==> src/rtl/puf_pkg.sv <==
// Shared types and constants for the ring-oscillator PUF control path.
// Latency: n/a (declarations only).
// Backpressure: n/a.
//
// Contents:
//   state_t   - challenge engine FSM states
//   DEF_SEL_W - default oscillator-select width
//   COUNT_W   - width of the oscillator counters feeding the comparator
//   timer_w() - bit width needed to hold the longest window/settle length
package puf_pkg;

    localparam int DEF_SEL_W = 5;
    localparam int COUNT_W   = 8;

    typedef enum logic [2:0] {
        IDLE,
        CLEAR,
        RUN,
        SETTLE,
        SAMPLE,
        DONE
    } state_t;

    // ceil(log2(max(a, b) + 1))
    function automatic int timer_w(input int a, input int b);
        int m;
        m = (a > b) ? a : b;
        return $clog2(m + 1);
    endfunction

endpackage

==> src/rtl/puf_window_timer.sv <==
// Loadable down-counter that flags the final cycle of a timed interval.
// Latency: done is asserted combinationally in the last enabled cycle of the interval.
// Backpressure: none; the counter only moves while en is high.
//
// Ports:
//   clk      - system clock
//   rst_n    - synchronous reset, active high (1 = reset)
//   load     - reload the counter with load_val (wins over counting)
//   load_val - interval length minus one
//   en       - count this cycle
//   done     - en is high and the counter has reached zero
module puf_window_timer #(
    parameter int W = 9
) (
    input  logic         clk,
    input  logic         rst_n,
    input  logic         load,
    input  logic [W-1:0] load_val,
    input  logic         en,
    output logic         done
);

    logic [W-1:0] cnt;

    always_ff @(posedge clk) begin
        if (rst_n) begin
            cnt <= '0;
        end else if (load) begin
            cnt <= load_val;
        end else if (en && (cnt != '0)) begin
            cnt <= cnt - 1'b1;
        end
    end

    // Loading length-1 means an interval of L enabled cycles ends
    // on the cycle where the counter reads zero.
    assign done = en && (cnt == '0);

endmodule

==> src/rtl/puf_challenge_engine.sv <==
// Issues oscillator-pair challenges, times clear/run/settle windows and builds the response word.
// Latency: N_BITS*(WIN_CYCLES+SETTLE_CYCLES+2)+1 cycles from start accept to resp_valid.
// Backpressure: holds resp/resp_valid in DONE until resp_ready; start is ignored while busy.
//
// Ports:
//   clk, rst_n         - system clock, synchronous active-high reset (1 = reset)
//   start, seed        - request a response; seed is the base challenge, taken on accept
//   osc_ena, osc_clr   - oscillator enable (RUN only) and counter clear (CLEAR only)
//   sel_a, sel_b       - oscillator pair selects: seed+2k and seed+2k+1, wrapping
//   count_a, count_b   - frozen counter values, compared in SAMPLE
//   resp, resp_valid   - response word and its valid flag
//   resp_ready         - consumer accepts the response
//   busy               - high in every state except IDLE
module puf_challenge_engine
    import puf_pkg::*;
#(
    parameter int WIN_CYCLES    = 256,
    parameter int SETTLE_CYCLES = 4,
    parameter int N_BITS        = 8,
    parameter int SEL_W         = DEF_SEL_W
) (
    input  logic               clk,
    input  logic               rst_n,
    input  logic               start,
    input  logic [SEL_W-1:0]   seed,
    output logic               osc_ena,
    output logic               osc_clr,
    output logic [SEL_W-1:0]   sel_a,
    output logic [SEL_W-1:0]   sel_b,
    input  logic [COUNT_W-1:0] count_a,
    input  logic [COUNT_W-1:0] count_b,
    output logic [N_BITS-1:0]  resp,
    output logic               resp_valid,
    input  logic               resp_ready,
    output logic               busy
);

    localparam int TW = timer_w(WIN_CYCLES, SETTLE_CYCLES);
    localparam int KW = (N_BITS > 1) ? $clog2(N_BITS) : 1;

    localparam logic [TW-1:0] RUN_LOAD    = TW'(WIN_CYCLES - 1);
    localparam logic [TW-1:0] SETTLE_LOAD = TW'(SETTLE_CYCLES - 1);
    localparam logic [KW-1:0] K_LAST      = KW'(N_BITS - 1);

    state_t        state;
    logic [KW-1:0] k;

    logic          tmr_load;
    logic [TW-1:0] tmr_val;
    logic          tmr_en;
    logic          tmr_done;

    // One timer serves both intervals: it is reloaded for RUN while in
    // CLEAR, and for SETTLE on the last RUN cycle, so each interval starts
    // from a fresh count on state entry.
    always_comb begin
        tmr_en   = (state == RUN) || (state == SETTLE);
        tmr_load = (state == CLEAR) || ((state == RUN) && tmr_done);
        tmr_val  = (state == CLEAR) ? RUN_LOAD : SETTLE_LOAD;
    end

    puf_window_timer #(
        .W (TW)
    ) u_timer (
        .clk      (clk),
        .rst_n    (rst_n),
        .load     (tmr_load),
        .load_val (tmr_val),
        .en       (tmr_en),
        .done     (tmr_done)
    );

    // All outputs are registered and updated on the transition into the
    // state that owns them, so they line up with the state register.
    // sel_a/sel_b double as the latched seed: they are loaded with seed and
    // seed+1 on accept and advance by two per bit, wrapping modulo 2^SEL_W.
    always_ff @(posedge clk) begin
        if (rst_n) begin
            state      <= IDLE;
            k          <= '0;
            resp       <= '0;
            resp_valid <= 1'b0;
            osc_ena    <= 1'b0;
            osc_clr    <= 1'b0;
            sel_a      <= '0;
            sel_b      <= '0;
            busy       <= 1'b0;
        end else begin
            case (state)
                IDLE: begin
                    if (start) begin
                        state   <= CLEAR;
                        k       <= '0;
                        resp    <= '0;
                        sel_a   <= seed;
                        sel_b   <= seed + SEL_W'(1);
                        osc_clr <= 1'b1;
                        busy    <= 1'b1;
                    end
                end

                CLEAR: begin
                    state   <= RUN;
                    osc_clr <= 1'b0;
                    osc_ena <= 1'b1;
                end

                RUN: begin
                    if (tmr_done) begin
                        state   <= SETTLE;
                        osc_ena <= 1'b0;
                    end
                end

                SETTLE: begin
                    if (tmr_done) begin
                        state <= SAMPLE;
                    end
                end

                SAMPLE: begin
                    // Raw unsigned compare of the frozen counts; a tie reads as 0.
                    resp[k] <= (count_a > count_b);
                    if (k == K_LAST) begin
                        state      <= DONE;
                        resp_valid <= 1'b1;
                    end else begin
                        state   <= CLEAR;
                        k       <= k + 1'b1;
                        sel_a   <= sel_a + SEL_W'(2);
                        sel_b   <= sel_b + SEL_W'(2);
                        osc_clr <= 1'b1;
                    end
                end

                DONE: begin
                    if (resp_ready) begin
                        state      <= IDLE;
                        resp_valid <= 1'b0;
                        busy       <= 1'b0;
                    end
                end

                default: begin
                    state <= IDLE;
                end
            endcase
        end
    end

endmodule

==> config.mk <==
export PLATFORM = ihp-sg13g2
export DESIGN_NAME = puf_challenge_engine
export DESIGN_NICKNAME = d
export VERILOG_FILES = /design/src/rtl/puf_pkg.sv /design/src/rtl/puf_window_timer.sv /design/src/rtl/puf_challenge_engine.sv
export SDC_FILE = /design/constraint.sdc
export NUM_CORES = 1
export LEC_CHECK = 0
export ABC_AREA = 1
export BUFFER_PORTS_ARGS = -buffer_cell sg13g2_buf_2
export CAP_MARGIN = 10
export CORE_UTILIZATION = 32
export CTS_CLUSTER_SIZE = 5
export DETAILED_ROUTE_END_ITERATION = 16
export GPL_TIMING_DRIVEN = 0
export SETUP_SLACK_MARGIN = 0.02
export SYNTH_ARGS = -nofsm -noshare
export SYNTH_HDL_FRONTEND = slang
export SYNTH_SLANG_ARGS = --single-unit
==> constraint.sdc <==
create_clock -name clk -period 1.4 [get_ports clk]
set_input_delay 0.28 -clock clk [delete_from_list [all_inputs] [get_ports clk]]
set_output_delay 0.28 -clock clk [all_outputs]
set_load 0.03 [all_outputs]
==> impl_metrics.yaml, run 1 <==
sta:
  skew_ns: 0.00486
  finalCriticalPeriod_ns: 1.27
  clock.fmax_ghz: 0.787
  grt_setup_unrepaired: "false"
  timing.hold.ws_ns: 0.281
  worst-slew-pin-transition_ns: 0.300
  maxSlewViolCount: 0
  timing_hold_violations_final: 0
  maxSlewHeadroom_pct: 88.1
  drv_fanout: 0
  final_critical_path_setup_slack_ns: 0.129
  layout_worst_path_cycle_share_pct: 90.8
  totalNegativeSetupSlack_ns: 0
  finalSetupViolCount: 0
worst_setup_path:
  worst_r2r_path_depth: 8
  critical_path_required_ns: 1.50
  crit_type: "reg2reg"
  critical_path_peak_fanout: 8
  critical_path_launch_point_type: "flop"
  worst_setup_path_end_kind: "flop"
  worst-endpoint-arrival_ns: 1.37
placement:
  place_worst_setup_slack_ns: -0.104
  dp_hpwl_um: 5930
  placement.io_buffers: 45
  dpl.cell_count: 369
  gp_congestion: 0.514
  post_dp_cell_area_um2: 4620
route:
  drc_errors: 0
  route.metal4.wl_um: 201
  detail-route-antenna-nets: 0
  routed-wl-metal3_um: 3690
  vias_per_cell: 5.32
  wl_per_cell_um: 19.6
  wl_um: 7570
  drt_pre_antenna_iters: 4
  drt-initial-drc-count: 143
  wl_metal2_um: 3680
  via_count: 2053
layout:
  drive_gt1_share_pct: 17.9
  post-route-util_pct: 41.5
  number_of_nets_in_the_final_layout: 410
  final_cell_count_no_fill: 386
  layout-area-overhead-vs-synth_pct: 24.0
  num_antenna_cells: 0
  postLayoutCellArea_um2: 4830
floorplanning:
  die_height_um: 145
  initial_core_util_pct: 33.5
  die_area_um2: 21100
  io_pins: 47
  core_area_um2: 11600
  n_tap_cell: 0
  rows: 28
  die_x_um: 145
grt:
  grt_pass1_vias: 2185
  grt_first_pass_wirelength_um: 12600
  grtUsageTotal_pct: 5.21
  grt-ovfl-total: 0
  number_of_antenna_violations_at_the_first_check_in_global_routing: 0
  largest_net_degree_at_the_start_of_global_routing: 9
synthesis:
  post_synth_xor_area_fraction_pct: 2.98
  synth_mux_area_share_pct: 0
  synth_comb_area_leader: "simple AND/OR/NAND/NOR gates"
  synth-compound-area-share_pct: 19.2
  synth_area_per_cell_um2: 13.9
  synthDistinctLibCells: 26
  synth_seq_cells: 37
  yosysSeqAreaShare_pct: 46.5
  synthCells: 281
  ys.warnings.count: 1
  syn-cell-area_um2: 3900
  synth_simple_gate_area_share_pct: 23.9
pwr:
  vdd_drop_max_mv: 5.28
  p_sw_share_pct: 31.4
  clock_power_share_pct: 13.5
  power_mw: 3.59
  seq_power_share_pct: 52.8
  power.static_leakage_nw: 433
  pwr_density_cell_nw_per_um2: 742
  share_comb_of_total_power_pct: 33.7
  netSwitchingPower_mw: 1.13
  internal_power_mw: 2.46
clocking:
  clock_tree.buffer_depth: 2
  worstSkewPairLatency_ns: 0.22
  clock_tree.root_cell: "sg13g2_buf_4"
  clk_sink_count: 37
  worst_setup_hold_path_clk_slew_ns: 0.04
  tritoncts: "done"
  cts_buffers: 9
  h_tree_depth: 3
run:
  max_cap_check_violation_count: 0
run_status:
  status: "complete, no violations"
worst_hold_path:
  hold-path-cell-count: 2
  min_path_type: "in2reg"
-- registers in the layout, summed over array words and instances, names as in the netlist --
signal,flops
busy,1
k,3
osc_clr,1
osc_ena,1
resp,8
resp_valid,1
sel_a,5
sel_b,5
state,3
u_timer.cnt,9
-- cell usage in the layout (no fill, tap or decap), drive strengths merged --
master  netlist  layout
and3          1       1
nor4          3       3
o21ai        29      29
xor2          1       1
tiehi         1      37
a221oi        3       3
buf           8      74
a22oi         5       5
nand3         6       6
inv          39      42
nand3b        1       1
nor2         24      24
a21oi        40      40
nor2b        20      20
nand2b        7       7
xnor2         7       7
nand4         3       3
dfrbpq       37      37
nor3         12      12
a21o          2       2
nand2        32      32
-- cell type report --
| cell class | count | area (um^2) |
|---|---|---|
| Tie cell | 37 | 269 |
| Clock inverter | 3 | 16.3 |
| Clock buffer | 9 | 131 |
| Multi-Input combinational cell | 196 | 1830 |
| Sequential cell | 37 | 1810 |
| Timing Repair Buffer | 57 | 499 |
| Buffer | 8 | 65.3 |
| Fill cell | 772 | 6800 |
| Inverter | 39 | 216 |
-- cells in the mapped netlist, drive strengths merged --
cell,n,area (um^2)
nor2,24,181
nand3,6,54.4
xnor2,7,102
nand3b,1,12.7
buf,8,65.3
o21ai,29,263
dfrbpq,37,1810
nor3,12,116
a221oi,3,43.5
a21o,2,25.4
inv,39,216
a21oi,40,363
nand2b,7,63.5
nand4,3,32.7
xor2,1,14.5
nor2b,20,181
tiehi,1,7.26
nand2,32,243
and3,1,12.7
nor4,3,32.7
a22oi,5,54.2
-- worst max-delay path: stages, from the launching register on --
cell and delay [ns]:
sg13g2_dfrbpq_1 0.21, sg13g2_nor2_2 0.09, sg13g2_nand4_1 0.19, sg13g2_nor3_2 0.13, sg13g2_nand3_1 0.15, sg13g2_a22oi_1 0.10, sg13g2_buf_4 0.14, sg13g2_nand2_1 0.06
sg13g2_a21oi_1 0.07
-- repair_timing --
action / CTS / global route
pin swaps: 2 / 5
resized for setup: 1 / 5
hold buffers: 0 / 0
gates cloned: 0 / 0
setup endpoints to repair: 19 / 23
setup buffers: 3 / 2
-- cells by family (layout without fill, tap and decap cells) --
logic type	after synthesis	after routing
xor+xnor	8	8
other cells	1	37
flops	37	37
buf+inv	47	116
compound gates	79	79
simple gates	109	109
-- power groups by stage --
stage	Clock (mW)	Combinational, mW	Sequential (mW)
finish	0.485	1.21	1.89
detailed placement	0	1.14	1.91
global route	0.551	1.35	1.92
global placement	0	1.10	1.90
CTS	0.508	1.19	1.89
floorplan	0	0.748	1.98
-- routing by layer --
layer	global-route usage [%]	share of wire [%]	vias to the layer above
Metal2	12.4	49	891
Metal1	-	-	1128
Metal5	0	0	-
Metal4	0	2.7	0
Metal3	8.87	49	34
-- path summary, 6_finish.rpt --
check	to	start	slack (ns)
min	u_timer.cnt[8]	rst_n	0.28
max	u_timer.cnt[1]	u_timer.cnt[1]	0.13
min reg2reg	u_timer.cnt[8]	u_timer.cnt[8]	0.29
max reg2reg	u_timer.cnt[1]	u_timer.cnt[1]	0.13
No activity file was read; power rests on OpenSTA's default activity.
==> run 2: changes to the inputs <==
--- a/config.mk
+++ b/config.mk
@@ -9,8 +9,9 @@
 export BUFFER_PORTS_ARGS = -buffer_cell sg13g2_buf_2
 export CAP_MARGIN = 10
-export CORE_UTILIZATION = 32
+export CORE_UTILIZATION = 50
 export CTS_CLUSTER_SIZE = 5
 export DETAILED_ROUTE_END_ITERATION = 16
 export GPL_TIMING_DRIVEN = 0
+export PLACE_DENSITY = 0.74
 export SETUP_SLACK_MARGIN = 0.02
 export SYNTH_ARGS = -nofsm -noshare
==> constraint.sdc (replaced) <==
create_clock -name clk -period 1.4 [get_ports clk]
set_input_delay 0.14 -clock clk [delete_from_list [all_inputs] [get_ports clk]]
set_output_delay 0.14 -clock clk [all_outputs]
set_load 0.03 [all_outputs]
==> run 2 against run 1 <==
  * Combinational power barely moved
  * Non-clock buffer count rose by 4
  * Count of clock-buffer cells in the layout did not move
  * Largest cell class unchanged
  * Critical path depth did not move
  * Routed wire length fell by 3.2%
==> impl_metrics.yaml, run 2 (synthesis results as in run 1) <==
pwr:
  seq_power_share_pct: 52.7
  netSwitchingPower_mw: 1.11
  p_sw_share_pct: 31.0
  power.static_leakage_nw: 172
  clock_power_share_pct: 13.5
  internal_power_mw: 2.48
  power_mw: 3.59
  vdd_drop_max_mv: 5.52
  share_comb_of_total_power_pct: 33.8
  pwr_density_cell_nw_per_um2: 740
worst_hold_path:
  hold_start: "rst_n"
  hold-path-cell-count: 2
  min_path_type: "in2reg"
  hold_end: "sel_a[0]"
layout:
  final_cell_count_no_fill: 390
  multiInputGateArea_um2: 1810
  number_of_nets_in_the_final_layout: 414
  layout-area-overhead-vs-synth_pct: 24.4
  post-route-util_pct: 66.4
  layout_commonest_cell: "sg13g2_buf_2"
  largest_register_ff_count: 9
  num_antenna_cells: 0
  max_flop_register: "u_timer.cnt"
  biggestRegsByFlops: "u_timer.cnt (9), resp (8)"
  drive_gt1_share_pct: 17.2
  seq_area_um2: 1810
  fill_cells: 391
  mostFrequentLayoutCells: "sg13g2_buf_2, sg13g2_inv_1, sg13g2_a21oi_1, sg13g2_dfrbpq_1, sg13g2_tiehi"
clocking:
  tritoncts: "done"
  worst_setup_hold_path_clk_slew_ns: 0.04
  cts_buffers: 9
  clock_tree.buffer_depth: 2
  h_tree_depth: 3
  clock_tree.root_cell: "sg13g2_buf_4"
  clk_sink_count: 37
  worstSkewPairLatency_ns: 0.23
floorplanning:
  initial_core_util_pct: 53.4
  rows: 22
  die_area_um2: 15200
  die_height_um: 123
  n_tap_cell: 0
  io_pins: 47
  core_area_um2: 7300
  die_x_um: 123
sta:
  finalCriticalPeriod_ns: 1.30
  maxSlewViolCount: 0
  worst-slew-pin-transition_ns: 0.253
  clock.fmax_ghz: 0.767
  skew_ns: 0.00653
  layout_worst_path_cycle_share_pct: 93.2
  totalNegativeSetupSlack_ns: 0
  finalSetupViolCount: 0
  grt_setup_unrepaired: "false"
  timing.hold.ws_ns: 0.132
  timing_hold_violations_final: 0
  maxSlewHeadroom_pct: 89.9
  drv_fanout: 0
worst_setup_path:
  crit_type: "reg2reg"
  worst_path_cell_chain: "nor2_2 -> nand4_1 -> nor3_2 -> nand3_1 -> a22oi_1 -> buf_4 -> nand2_1 -> a21oi_1"
  critical_path_peak_fanout: 8
  path_delay_family: "simple AND/OR/NAND/NOR gates"
  cp.buffers_inverters: 1
  worst_r2r_endpoint: "u_timer.cnt[3]"
  critical_path_required_ns: 1.50
  rrSetupSlack_ns: 0.1
  worst_setup_path_end_kind: "flop"
  critical-path-max-stage-delay_ns: 0.21
  critical_path_launch_point_type: "flop"
  r2r-start: "u_timer.cnt[0]"
  slowest_stage: "sg13g2_dfrbpq_1"
  worst_r2r_path_depth: 8
  worst-endpoint-arrival_ns: 1.41
grt:
  number_of_antenna_violations_at_the_first_check_in_global_routing: 0
  grt-ovfl-total: 0
  largest_net_degree_at_the_start_of_global_routing: 9
  grt_pass1_vias: 2073
  grt_first_pass_wirelength_um: 11900
  grtUsageTotal_pct: 6.81
route:
  detail-route-antenna-nets: 0
  drt_pre_antenna_iters: 4
  wl_per_cell_um: 18.8
  vias_per_cell: 5.32
  via_count: 2074
  wl_um: 7330
  drt-initial-drc-count: 104
  drc_errors: 0
run_status:
  status: "complete, no violations"
placement:
  dp_hpwl_um: 5790
  placement.io_buffers: 45
  dpl.cell_count: 369
  gp_congestion: 0.513
run:
  max_cap_check_violation_count: 0
[run 2: cell count changes in the layout (fill, tap and decap cells not counted)]
cell and change:
sg13g2_buf_2 -1, sg13g2_nor4_1 +1, sg13g2_buf_1 +5, sg13g2_nor4_2 -1
[run 2: area by class of cell]
type | count | share of cell area [%]
multi-input cells | 196 | 37.4
flip-flops and latches | 37 | 37.4
repair buffers | 61 | 10.8
tie cells | 37 | 5.54
inverters | 39 | 4.45
clock buffers | 9 | 2.69
plain buffers | 8 | 1.35
clock inverters | 3 | 0.337
[run 2: how the worst max path moves through the flow]
stage / from / end / slack, ns / cells after the start
floorplan: u_timer.cnt[0] / u_timer.cnt[5] / 0.17 / 8
global placement: state[0] / sel_a[1] / -0.001 / 7
detailed placement: state[0] / sel_a[1] / -0.16 / 8
CTS: state[0] / sel_a[1] / 0.01 / 8
global route: u_timer.cnt[0] / u_timer.cnt[3] / 0.0003 / 8
finish: u_timer.cnt[0] / u_timer.cnt[3] / 0.1 / 8
[run 2: worst register-to-register path, stage by stage (launching register included)]
cell	delay (ns)
sg13g2_dfrbpq_1	0.21
sg13g2_nor2_2	0.08
sg13g2_nand4_1	0.19
sg13g2_nor3_2	0.16
sg13g2_nand3_1	0.15
sg13g2_a22oi_1	0.10
sg13g2_buf_4	0.14
sg13g2_nand2_1	0.07
sg13g2_a21oi_1	0.07
[run 2: power by group through the flow]
stage,clock network (mW),registers (mW),logic (mW)
after floorplan,0,1.98,0.748
after global placement,0,1.90,1.10
after detailed placement,0,1.91,1.13
after CTS,0.501,1.89,1.15
after global routing,0.545,1.91,1.35
final,0.485,1.89,1.21
[run 2: what timing repair did]
action / CTS / global route
setup buffers: 2 / 7
gates resized for setup: 1 / 3
pin swaps: 2 / 5
hold buffers: 0 / 0
endpoints found under the setup margin: 15 / 19
[run 2: through the flow]
stage | setup slack [ns] | instance area (um^2)
6_report | 0.0958 | 4850
3_5_place_dp | -0.156 | 4620
2_1_floorplan | 0.171 | 4160
3_3_place_gp | -0.00120 | 4570
4_1_cts | 0.00978 | 4790
5_1_grt | 0.000275 | 4850
[run 2: metal layers]
layer,routed length (um),up-vias,track usage [%]
Metal5,0,-,0
Metal4,169,0,0
Metal3,3300,35,10.9
Metal2,3860,898,17.1
Metal1,-,1141,-
